--- src/rtl/qam_frame_pkg.sv ---
// rtl/qam_frame_pkg.sv - frame markers, field offsets and unpacker state shared by the QAM packer and unpacker
package qam_frame_pkg;

    localparam int MARK_WIDTH = 4;
    localparam logic [MARK_WIDTH-1:0] SOF_MARK = 4'b1111;
    localparam logic [MARK_WIDTH-1:0] EOF_MARK = 4'b0101;

    // Frame layout, MSB to LSB: {SOF, addr, symbol, EOF}
    function automatic int sym_lsb();
        return MARK_WIDTH;
    endfunction

    function automatic int addr_lsb(input int data_width);
        return MARK_WIDTH + data_width;
    endfunction

    function automatic int sof_lsb(input int data_width, input int addr_width);
        return MARK_WIDTH + data_width + addr_width;
    endfunction

    function automatic int frame_width(input int data_width, input int addr_width);
        return data_width + addr_width + 2 * MARK_WIDTH;
    endfunction

    typedef enum logic {
        UNLOCKED = 1'b0,
        LOCKED   = 1'b1
    } unpack_state_t;

endpackage

--- src/rtl/sym_skid_fifo.sv ---
// rtl/sym_skid_fifo.sv - 2-entry valid/ready FIFO with a registered input ready
module sym_skid_fifo #(
    parameter int WIDTH = 36
) (
    input  logic             clk,
    input  logic             rst,
    input  logic             in_valid,
    output logic             in_ready,
    input  logic [WIDTH-1:0] in_data,
    output logic             out_valid,
    input  logic             out_ready,
    output logic [WIDTH-1:0] out_data
);

    logic [WIDTH-1:0] mem [2];
    logic             wr_ptr;
    logic             rd_ptr;
    logic [1:0]       count;
    logic [1:0]       count_next;
    logic             ready_q;
    logic             push;
    logic             pop;

    assign push       = in_valid && ready_q;
    assign pop        = (count != 2'd0) && out_ready;
    assign count_next = count + {1'b0, push} - {1'b0, pop};

    // ready is computed from the next occupancy so it never depends on out_ready combinationally
    always_ff @(posedge clk or negedge rst) begin
        if (!rst) begin
            mem[0]  <= '0;
            mem[1]  <= '0;
            wr_ptr  <= 1'b0;
            rd_ptr  <= 1'b0;
            count   <= 2'd0;
            ready_q <= 1'b0;
        end else begin
            count   <= count_next;
            ready_q <= (count_next != 2'd2);
            if (push) begin
                mem[wr_ptr] <= in_data;
                wr_ptr      <= ~wr_ptr;
            end
            if (pop) begin
                rd_ptr <= ~rd_ptr;
            end
        end
    end

    assign in_ready  = ready_q;
    assign out_valid = (count != 2'd0);
    assign out_data  = mem[rd_ptr];

endmodule

--- src/rtl/frame_unpacker.sv ---
// rtl/frame_unpacker.sv - QAM frame unpacker: marker check, address sequence lock, symbol recovery
module frame_unpacker
    import qam_frame_pkg::*;
#(
    parameter int DATA_WIDTH  = 4,
    parameter int ADDR_WIDTH  = 32,
    parameter int START_ADDR  = 0,
    parameter int MAX_MISS    = 4,
    parameter int CNT_WIDTH   = 16,
    parameter int FRAME_WIDTH = DATA_WIDTH + ADDR_WIDTH + 8
) (
    input  logic                   clk,
    input  logic                   rst,
    input  logic                   valid_in,
    output logic                   ready_out,
    input  logic [FRAME_WIDTH-1:0] data_in,
    output logic                   valid_out,
    input  logic                   ready_in,
    output logic [DATA_WIDTH-1:0]  data_out,
    output logic [ADDR_WIDTH-1:0]  addr_out,
    output logic                   locked,
    output logic [CNT_WIDTH-1:0]   err_marker_cnt,
    output logic [CNT_WIDTH-1:0]   err_seq_cnt
);

    localparam int SYM_LSB  = sym_lsb();
    localparam int ADDR_LSB = addr_lsb(DATA_WIDTH);
    localparam int SOF_LSB  = sof_lsb(DATA_WIDTH, ADDR_WIDTH);
    localparam int MISS_W   = $clog2(MAX_MISS + 1);
    localparam logic [ADDR_WIDTH-1:0] START   = ADDR_WIDTH'(START_ADDR);
    localparam logic [MISS_W-1:0]     LAST_MISS = MISS_W'(MAX_MISS - 1);

    unpack_state_t         state_q, state_d;
    logic [ADDR_WIDTH-1:0] expected_q, expected_d;
    logic [MISS_W-1:0]     miss_q, miss_d;
    logic [CNT_WIDTH-1:0]  err_marker_q, err_marker_d;
    logic [CNT_WIDTH-1:0]  err_seq_q, err_seq_d;
    logic                  push;

    logic [MARK_WIDTH-1:0] frame_sof;
    logic [MARK_WIDTH-1:0] frame_eof;
    logic [ADDR_WIDTH-1:0] frame_addr;
    logic [DATA_WIDTH-1:0] frame_sym;
    logic                  accept;
    logic                  marker_ok;

    assign frame_sof  = data_in[SOF_LSB +: MARK_WIDTH];
    assign frame_eof  = data_in[MARK_WIDTH-1:0];
    assign frame_addr = data_in[ADDR_LSB +: ADDR_WIDTH];
    assign frame_sym  = data_in[SYM_LSB +: DATA_WIDTH];
    assign accept     = valid_in && ready_out;
    assign marker_ok  = (frame_sof == SOF_MARK) && (frame_eof == EOF_MARK);

    always_ff @(posedge clk or negedge rst) begin
        if (!rst) begin
            state_q      <= UNLOCKED;
            expected_q   <= START;
            miss_q       <= '0;
            err_marker_q <= '0;
            err_seq_q    <= '0;
        end else begin
            state_q      <= state_d;
            expected_q   <= expected_d;
            miss_q       <= miss_d;
            err_marker_q <= err_marker_d;
            err_seq_q    <= err_seq_d;
        end
    end

    always_comb begin
        state_d      = state_q;
        expected_d   = expected_q;
        miss_d       = miss_q;
        err_marker_d = err_marker_q;
        err_seq_d    = err_seq_q;
        push         = 1'b0;
        if (accept) begin
            if (!marker_ok) begin
                if (err_marker_q != '1) begin
                    err_marker_d = err_marker_q + CNT_WIDTH'(1);
                end
            end else begin
                case (state_q)
                    UNLOCKED: begin
                        // Off-start frames are ignored silently while hunting for a stream start
                        if (frame_addr == START) begin
                            push       = 1'b1;
                            expected_d = frame_addr + ADDR_WIDTH'(1);
                            miss_d     = '0;
                            state_d    = LOCKED;
                        end
                    end
                    LOCKED: begin
                        if (frame_addr == expected_q) begin
                            push       = 1'b1;
                            expected_d = expected_q + ADDR_WIDTH'(1);
                            miss_d     = '0;
                        end else begin
                            if (err_seq_q != '1) begin
                                err_seq_d = err_seq_q + CNT_WIDTH'(1);
                            end
                            if (miss_q == LAST_MISS) begin
                                state_d    = UNLOCKED;
                                expected_d = START;
                                miss_d     = '0;
                            end else begin
                                miss_d = miss_q + MISS_W'(1);
                            end
                        end
                    end
                    default: begin
                        state_d = UNLOCKED;
                    end
                endcase
            end
        end
    end

    sym_skid_fifo #(
        .WIDTH(ADDR_WIDTH + DATA_WIDTH)
    ) u_out_fifo (
        .clk      (clk),
        .rst      (rst),
        .in_valid (push),
        .in_ready (ready_out),
        .in_data  ({frame_addr, frame_sym}),
        .out_valid(valid_out),
        .out_ready(ready_in),
        .out_data ({addr_out, data_out})
    );

    assign locked         = (state_q == LOCKED);
    assign err_marker_cnt = err_marker_q;
    assign err_seq_cnt    = err_seq_q;

endmodule

--- config.mk ---
export PLATFORM = asap7
export DESIGN_NAME = frame_unpacker
export DESIGN_NICKNAME = d
export VERILOG_FILES = /design/src/rtl/qam_frame_pkg.sv /design/src/rtl/sym_skid_fifo.sv /design/src/rtl/frame_unpacker.sv
export SDC_FILE = /design/constraint.sdc
export NUM_CORES = 1
export LEC_CHECK = 0
export ABC_AREA = 1
export BUFFER_PORTS_ARGS = -buffer_cell BUFx4_ASAP7_75t_R
export CAP_MARGIN = 5
export CORE_ASPECT_RATIO = 1.25
export CORE_MARGIN = 1.2
export CORE_UTILIZATION = 43
export CORNER = WC
export DETAILED_ROUTE_END_ITERATION = 8
export HOLD_SLACK_MARGIN = 3.0
export PLACE_DENSITY = 0.68
export SYNTH_ARGS = -nofsm -noshare
export SYNTH_HDL_FRONTEND = slang
export SYNTH_SLANG_ARGS = --single-unit
--- constraint.sdc ---
# times in ps, capacitances in fF
create_clock -name clk -period 510 [get_ports clk]
set_input_delay 0 -clock clk [delete_from_list [all_inputs] [get_ports clk]]
set_output_delay 0 -clock clk [all_outputs]
set_load 10 [all_outputs]
==> impl_metrics.ini, run 1 <==
[run_status]
status = complete, no violations

[global_route]
grtUsageTotal_pct = 9.70
overflow = 0
grt_pass1_vias = 11500
grt_max_degree = 44
grt_first_pass_wirelength_mm = 6.19

[detailed_routing]
wl_per_cell_um = 2.21
via_per_inst = 6.69
top_layer = M5
wl_m4_um = 288
postRouteAntennaNets = 0
m2_length_mm = 1.37
drc_errors = 0
route.m3.wl_mm = 2.20
routed_wl_mm = 3.97
firstDrtPassIters = 4
vias = 12000
drtIter0Drc = 121

[sta]
fin_crit_sh_pct = 99.2
period_needed_ps = 506
hold_viol_final = 0
slew_headroom_pct = 26.4
setup_viol = 0
rsz0062_at_grt = true
worst_pin_slew_ps = 236
max_freq_mhz = 1980
fin_worst_skew_ps = 9.72
maxSlewViolCount = 0

[die]
core.rowCount = 83
core_um2 = 403
die_h_um = 25.0
ioPinCount = 119
start_util_pct = 43.5
die-area_um2 = 511
die_x_um = 20.5

[synth]
yosysSeqAreaShare_pct = 31.4
yosys_warnings = 1
yosys_most_used_dff = DFFASRHQNx1
ys_top_cells_by_area = DFFASRHQNx1, OAI21x1, NAND3x2, NOR2x1, XOR2x2
synth.top_cells.by_count = NOR2x1, DFFASRHQNx1, OAI21x1
post-synth-top-area-fraction_pct = 31.4
ys_seq_elements = 145
syn_inst = 1223
async_reset_ff_share_pct = 100
yosysTopAreaCell = DFFASRHQNx1
synth.most_common_cell = NOR2x1
syn_area_um2 = 175
avgSynthCellArea_um2 = 0.143
yosysUniqueCellTypes = 32

[finish]
instances_no_fill = 1800
n_antenna_cell = 0
final_area_um2 = 216
synthToLayoutAreaGrowth_pct = 23.0
post_route_cells_drive_above_1_share_pct = 37.6
nets = 1670

[pwr]
cellLeakagePower_nw = 2530
max-vdd-ir-drop_v = 0.00264
pwr_density_cell_mw_per_mm2 = 3480

[setup_path]
critPathMaxFanout = 20
crit_path_start_kind = flop
crit_arrival_ps = 605
end_kind = flop
cp.required_ps = 609
crit_type = reg -> reg

[placement]
dpl.cell_count = 1680
dpl_cell_area_um2 = 201
dpl.hpwl_mm = 3.06
portBuffers = 118
place_congestion = 0.565

[clock_tree]
clk_pin_slew_ps = 20
cts.sinks = 145
h-tree-depth = 4
clock_latency_ps = 116
clockBufferDepth = 2
cts_root_buf = BUFx8
cts_tree = done
cts_made_buffers = 17

[worst_hold_path]
hp-class = in -> reg

[job]
cap_violations = 0
per-stage QoR:
stage               total power, mW  util (%)  TNS [ps]  hold WS, ps  worst slack (ps)
floorplan                     0.362         -     -82.1        -28.2             -4.30
global placement              0.401      49.8         0         32.0              12.7
detailed placement            0.402      49.8         0         33.4              7.36
CTS                           0.752      53.3   -0.0316         3.75           -0.0316
global route                  0.771      53.5      -161         3.49             -9.06
finish                        0.750      53.5         0         5.45              3.87
kinds of logic (layout without fill, tap and decap cells):
family,Yosys count,in the layout,synth area share (%)
AND/OR/NAND/NOR,497,497,33.4
AO/OA/AOI/OAI,261,261,17.3
XOR/XNOR,110,110,10.1
buffers and inverters,209,476,7.79
flip-flops,145,145,31.4
other,1,145,0.0250
critical path, stage by stage, from the launching register on:
cell and delay [ps]:
DFFASRHQNx1 101, XOR2x2 54, NAND2x1 22, NOR2x1 18, NAND2x1 27, NOR2x1 28, AOI21x1 44, NOR2x2 31
BUFx10 55, BUFx2 54, NAND3x2 24, OAI21x1 23
final cells by class:
type	instances	area (um2)
fill	1995	187
multi-input combinational	868	107
sequential	145	55.0
timing repair buffer	324	29.7
clock buffer	26	6.77
tie	145	6.34
inverter	121	5.53
tap	166	4.84
clock inverter	5	0.481
layer usage:
| metal | global-route usage [%] | up-vias |
|---|---|---|
| M3 | 22.0 | 574 |
| M5 | 2.35 | 0 |
| M6 | 0 | 0 |
| M7 | 0 | - |
| M1 | - | 4530 |
| M2 | 20.3 | 6841 |
| M4 | 2.03 | 95 |
flip-flops by register name (all words and copies together), names as in the netlist:
| signal | count |
|---|---|
| expected_q | 32 |
| u_out_fifo.count | 2 |
| miss_q | 3 |
| err_seq_cnt | 16 |
| u_out_fifo.mem | 72 |
| u_out_fifo.in_ready | 1 |
| locked | 1 |
| err_marker_cnt | 16 |
| u_out_fifo.wr_ptr | 1 |
| u_out_fifo.rd_ptr | 1 |
repair_timing:
| action | 4_1_cts | 5_1_grt |
|---|---|---|
| pin swaps | 0 | 3 |
| setup buffers | 0 | 1 |
| setup endpoints to repair | 1 | 102 |
| hold buffers | 88 | 0 |
| endpoints found under the hold margin | 157 | 0 |
power by group:
| part | switching, mW | internal [mW] | leakage [nW] | total [mW] |
|---|---|---|---|---|
| clock | 0.120 | 0.222 | 152 | 0.342 |
| combinational | 0.123 | 0.0626 | 2000 | 0.187 |
| sequential | 0.00731 | 0.213 | 375 | 0.221 |
| total | 0.250 | 0.498 | 2530 | 0.750 |
cell usage in the layout (no fill, tap or decap), types with 51 or more instances in the layout:
master       synthesis  routed
AOI21x1             98      98
AND2x2              67      67
NAND2x1            106     104
XOR2x2              78      78
BUFx2               46     170
NOR2x1             146     144
BUFx4                1     117
NAND3x2             50      51
INVx1              119     112
DFFASRHQNx1        145     145
TIEHIx1              1     145
OAI21x1            131     131
final timing paths:
path,cells past startpoint,endpoint,startpoint,slack [ps]
hold / removal,5,u_out_fifo.mem[65],data_in[33],5
setup reg to reg,11,u_out_fifo.mem[56],expected_q[27],4
min in group asynchronous,7,u_out_fifo.rd_ptr,rst,31
setup / recovery,11,u_out_fifo.mem[56],expected_q[27],4
hold reg to reg,1,err_marker_cnt[14],err_marker_cnt[15],77
max in group asynchronous,8,err_marker_cnt[9],rst,368
Power figures use the tool's default switching activity.
==> run 2: changes to the inputs <==
--- a/config.mk
+++ b/config.mk
@@ -10,11 +10,11 @@
 export CAP_MARGIN = 5
 export CORE_ASPECT_RATIO = 1.25
 export CORE_MARGIN = 1.2
-export CORE_UTILIZATION = 43
+export CORE_UTILIZATION = 55
 export CORNER = WC
 export DETAILED_ROUTE_END_ITERATION = 8
 export HOLD_SLACK_MARGIN = 3.0
-export PLACE_DENSITY = 0.68
+export PLACE_DENSITY = 0.82
 export SYNTH_ARGS = -nofsm -noshare
 export SYNTH_HDL_FRONTEND = slang
 export SYNTH_SLANG_ARGS = --single-unit
==> impl_metrics.ini, run 2 (same netlist as run 1, synthesis figures left out) <==
[run_status]
status = complete, no violations

[finish]
final_cell_mix = BUFx2, DFFASRHQNx1, TIEHIx1, NOR2x1, OAI21x1
n_antenna_cell = 0
reg_top3 = u_out_fifo.mem (72), expected_q (32)
instances_no_fill = 1806
final_area_um2 = 215
synthToLayoutAreaGrowth_pct = 22.9
largest_register_ffs = 72
mostFrequentLayoutCell = BUFx2
fillers = 1429
post_route_cells_drive_above_1_share_pct = 39.0
largest-register = u_out_fifo.mem
fin_util_pct = 68.8
nets = 1695

[placement]
dpl_cell_area_um2 = 198
dpl.cell_count = 1640
dpl.hpwl_mm = 2.87
preCtsSetupSlack_ps = -4.45
place_congestion = 0.603
portBuffers = 118

[detailed_routing]
postRouteAntennaNets = 0
m2_length_mm = 1.22
drtIter0Drc = 171
firstDrtPassIters = 4
wl_per_cell_um = 2.20
routed_wl_mm = 3.97
via_per_inst = 6.90
drc_errors = 0
route.m3.wl_mm = 2.20
vias = 12500
wl_m4_um = 401

[global_route]
grt_first_pass_wirelength_mm = 6.13
overflow = 0
grt_pass1_vias = 11600
grt_max_degree = 67
grtUsageTotal_pct = 11.6

[die]
die_x_um = 18.4
core_um2 = 313
ioPinCount = 119
core.rowCount = 73
die-area_um2 = 411
die_h_um = 22.4
start_util_pct = 56.0

[sta]
max_freq_mhz = 1980
maxSlewViolCount = 0
fin_crit_sh_pct = 99.2
setup_slack_ps = 4.00
fin_worst_skew_ps = 7.90
fin_hold_ws_ps = 8.35
hold_viol_final = 0
period_needed_ps = 506
setup_viol = 0
worst_pin_slew_ps = 249
setup_tns_ps = 0
rsz0062_at_grt = true
slew_headroom_pct = 22.1

[pwr]
cellLeakagePower_nw = 2520
max-vdd-ir-drop_v = 0.00470
p_total_mw = 0.655
pwr_density_cell_mw_per_mm2 = 3040

[clock_tree]
cts_tree = done
cts_made_buffers = 17
h-tree-depth = 4
clk_pin_slew_ps = 24
clockBufferDepth = 2
cts_root_buf = BUFx4
cts.sinks = 145
clock_latency_ps = 131

[setup_path]
regToRegStartpoint = expected_q[4]
crit_path_start_kind = flop
end_kind = flop
reg2reg_slack_ps = 4
crit_arrival_ps = 603
rr_worst_depth = 11
critPathMaxFanout = 7
cp.required_ps = 607
crit_type = reg -> reg
r2r_end = err_seq_cnt[9]

[worst_hold_path]
holdCritStartpoint = data_in[8]
hold_end = expected_q[1]
hold_depth = 6
hp-class = in -> reg

[job]
cap_violations = 0
run 2: cell types whose count changed in the layout (fill, tap and decap cells not counted), moves of 2 or more:
| cell | delta |
|---|---|
| BUFx10 | +14 |
| BUFx3 | +10 |
| NAND3x2 | +3 |
| BUFx2 | +18 |
| NAND2x2 | +3 |
| NAND3x1 | -3 |
| BUFx5 | -2 |
| BUFx12f | +2 |
| INVx3 | +5 |
| BUFx16f | -16 |
| NAND2x1 | -3 |
| BUFx8 | -3 |
| BUFx6f | -4 |
run 2: area by class of cell:
| type | instances | area [um2] | area share [%] |
|---|---|---|---|
| Timing Repair Buffer | 348 | 31.6 | 14.7 |
| Inverter | 121 | 5.54 | 2.57 |
| Tap cell | 146 | 4.26 | 1.98 |
| Sequential cell | 145 | 55.0 | 25.5 |
| Multi-Input combinational cell | 868 | 108 | 50.0 |
| Clock buffer | 21 | 3.99 | 1.85 |
| Clock inverter | 11 | 0.962 | 0.447 |
| Timing Repair inverter | 1 | 0.0875 | 0.0406 |
| Tie cell | 145 | 6.34 | 2.94 |
run 2: repair_timing:
item,CTS,global route
pin swaps,0,21
gates cloned,0,4
hold buffers,113,2
endpoints found under the hold margin,244,2
setup endpoints to repair,48,128
setup buffers,1,14
run 2: metal layers:
metal | track usage [%] | vias up | share of wire, %
M1 | - | 4582 | -
M7 | 0 | - | 0
M2 | 24.1 | 6904 | 31
M4 | 2.26 | 125 | 10
M5 | 3.44 | 0 | 3.8
M3 | 26.1 | 848 | 55
M6 | 0 | 0 | 0
run 2: how the worst max path moves through the flow:
stage	from	end	slack, ps	cells past startpoint
5_1_grt	expected_q[4]	err_seq_cnt[10]	-5	11
4_1_cts	expected_q[8]	expected_q[2]	1	10
2_1_floorplan	expected_q[16]	expected_q[22]	-4	10
3_5_place_dp	expected_q[8]	u_out_fifo.mem[36]	-4	11
6_report	expected_q[4]	err_seq_cnt[9]	4	11
3_3_place_gp	expected_q[2]	u_out_fifo.mem[37]	5	11
run 2: critical path, cell delays in order, from the launching register on:
cell and delay, ps:
DFFASRHQNx1 99, XOR2x2 50, NAND2x1 24, NOR2x1 22, NAND2x1 29, NOR2x1 28
AOI21x1 52, BUFx6f 45, NAND2x2 24, NOR2x2 44, INVx5 29, OAI21x1 23
run 2: where the power goes:
group / internal (mW) / switching (mW) / leakage [nW]
clock: 0.135 / 0.112 / 96.9
combinational: 0.0637 / 0.122 / 2050
sequential: 0.212 / 0.00718 / 375
total: 0.411 / 0.241 / 2520
==> run 3: changes to the inputs <==
--- a/config.mk
+++ b/config.mk
@@ -9,7 +9,7 @@
 export BUFFER_PORTS_ARGS = -buffer_cell BUFx4_ASAP7_75t_R
 export CAP_MARGIN = 5
 export CORE_ASPECT_RATIO = 1.25
-export CORE_MARGIN = 1.2
+export CORE_MARGIN = 1
 export CORE_UTILIZATION = 55
 export CORNER = WC
 export DETAILED_ROUTE_END_ITERATION = 8
==> constraint.sdc (replaced) <==
# times in ps, capacitances in fF
create_clock -name clk -period 510 [get_ports clk]
set_input_delay 0 -clock clk [delete_from_list [all_inputs] [get_ports clk]]
set_output_delay 0 -clock clk [all_outputs]
set_load 2 [all_outputs]
==> impl_metrics.ini, run 3 (same netlist as run 1, synthesis figures left out) <==
[run_status]
status = complete, but fails checks
violations = setup timing

[sta]
fin_crit_sh_pct = 101
max_freq_mhz = 1940
maxSlewViolCount = 0
fin_worst_skew_ps = 7.48
worst_pin_slew_ps = 237
setup_viol = 6
setup_slack_ps = -5.79
period_needed_ps = 516
rsz0062_at_grt = true
fin_hold_ws_ps = 9.98
slew_headroom_pct = 26.0
hold_viol_final = 0

[setup_path]
crit_type = reg -> reg
reg2reg_slack_ps = -6
crit_arrival_ps = 605
regToRegStartpoint = expected_q[1]
critPathMaxFanout = 20
rr_worst_depth = 10
crit_path_start_kind = flop
cp.required_ps = 600
end_kind = flop
r2r_end = u_out_fifo.mem[7]

[global_route]
grt_max_degree = 83
grt_first_pass_wirelength_mm = 6.02
overflow = 0
grtUsageTotal_pct = 12.0
grt_pass1_vias = 11700

[clock_tree]
cts.sinks = 145
clockBufferDepth = 2
clock_latency_ps = 127
cts_root_buf = BUFx4
clk_pin_slew_ps = 23
cts_made_buffers = 17
h-tree-depth = 4
cts_tree = done

[die]
ioPinCount = 119
core.rowCount = 73
die_h_um = 22.0
die-area_um2 = 394
start_util_pct = 55.8
die_x_um = 18.0
core_um2 = 314

[detailed_routing]
m2_length_mm = 1.19
route.m3.wl_mm = 2.15
wl_m4_um = 330
postRouteAntennaNets = 0
drtIter0Drc = 204
firstDrtPassIters = 4
wl_per_cell_um = 2.11
routed_wl_mm = 3.82
vias = 12300
via_per_inst = 6.77
drc_errors = 0

[finish]
n_antenna_cell = 0
mostFrequentLayoutCell = BUFx2
post_route_cells_drive_above_1_share_pct = 38.9
reg_top3 = u_out_fifo.mem (72), expected_q (32)
final_cell_mix = BUFx2, DFFASRHQNx1, TIEHIx1, NOR2x1, OAI21x1
nets = 1703
largest-register = u_out_fifo.mem
synthToLayoutAreaGrowth_pct = 24.4
instances_no_fill = 1814
largest_register_ffs = 72

[worst_hold_path]
hp-class = in -> reg
hold_end = u_out_fifo.rd_ptr
hold_depth = 6
holdCritStartpoint = ready_in

[pwr]
max-vdd-ir-drop_v = 0.00330
cellLeakagePower_nw = 2640
pwr_density_cell_mw_per_mm2 = 2960

[job]
cap_violations = 0

[placement]
place_congestion = 0.645
dpl.hpwl_mm = 2.87
dpl.cell_count = 1651
portBuffers = 118
## run 3: changes by cell type in the layout (fill, tap and decap cells not counted), moves of 2 or more
cell     previous run  this run
INVx6               2         0
INVx1             111       117
BUFx2             188       190
BUFx5               0         3
BUFx8               3         6
INVx2               6         1
BUFx12f             5        13
NAND2x2             7         4
BUFx3              18        13
INVx4               5         2
NAND2x1           101       104
## run 3: worst max path at each step
stage | start | end | slack (ps)
after global placement | expected_q[2] | expected_q[23] | 0.4
final | expected_q[1] | u_out_fifo.mem[7] | -6
after floorplan | expected_q[16] | expected_q[22] | -4
after detailed placement | expected_q[2] | expected_q[20] | -10
after global routing | expected_q[23] | expected_q[0] | -20
after CTS | expected_q[2] | expected_q[17] | -4
## run 3: area by class of cell
cell class	instances	area, um2
Multi-Input combinational cell	868	108
Fill cell	1391	96.0
Sequential cell	145	55.0
Timing Repair Buffer	356	33.7
Tie cell	145	6.34
Inverter	121	5.44
Clock buffer	26	4.93
Tap cell	146	4.26
Clock inverter	6	0.481
Timing Repair inverter	1	0.0729
## run 3: repair_timing
item / in CTS / in global routing
setup endpoints to repair: 28 / 112
gates cloned: 2 / 2
endpoints found under the hold margin: 178 / 0
hold buffers: 109 / 0
setup buffers: 6 / 14
pin swaps: 4 / 6
## run 3: through the flow
step	TNS, ps	util [%]	power, mW	area, um2	setup WS [ps]
6_report	-12.9	69.4	0.645	218	-5.79
5_1_grt	-681	69.4	0.664	218	-20.4
4_1_cts	-8.29	68.2	0.645	214	-4.33
3_5_place_dp	-32.4	63.6	0.373	200	-10.1
3_3_place_gp	0	63.6	0.372	200	0.363
2_1_floorplan	-80.8	-	0.337	182	-4.30
## run 3: where the power goes
group | leakage [nW] | internal, mW | switching [mW] | total [mW]
Sequential | 375 | 0.212 | 0.00703 | 0.220
Clock | 107 | 0.159 | 0.105 | 0.263
Combinational | 2150 | 0.0631 | 0.0970 | 0.162
Total | 2640 | 0.434 | 0.209 | 0.645
## run 3: metal layers
metal  share of wire (%)  track usage (%)  vias to the layer above
M7                     0                0                        -
M6                     0                0                        0
M5                   3.8             3.78                        0
M4                   8.6             2.03                      105
M3                    56             27.3                      696
M2                    31             24.8                     6877
M1                     -                -                     4595
## run 3: critical path: stages, from the launching register on
cell and delay, ps:
DFFASRHQNx1 97, BUFx2 49, XNOR2x2 51, NOR2x1 21, NAND2x1 24, NOR2x1 32, NAND2x1 36, OAI21x1 34
AND3x4 59, BUFx12f 34, OAI21x1 28
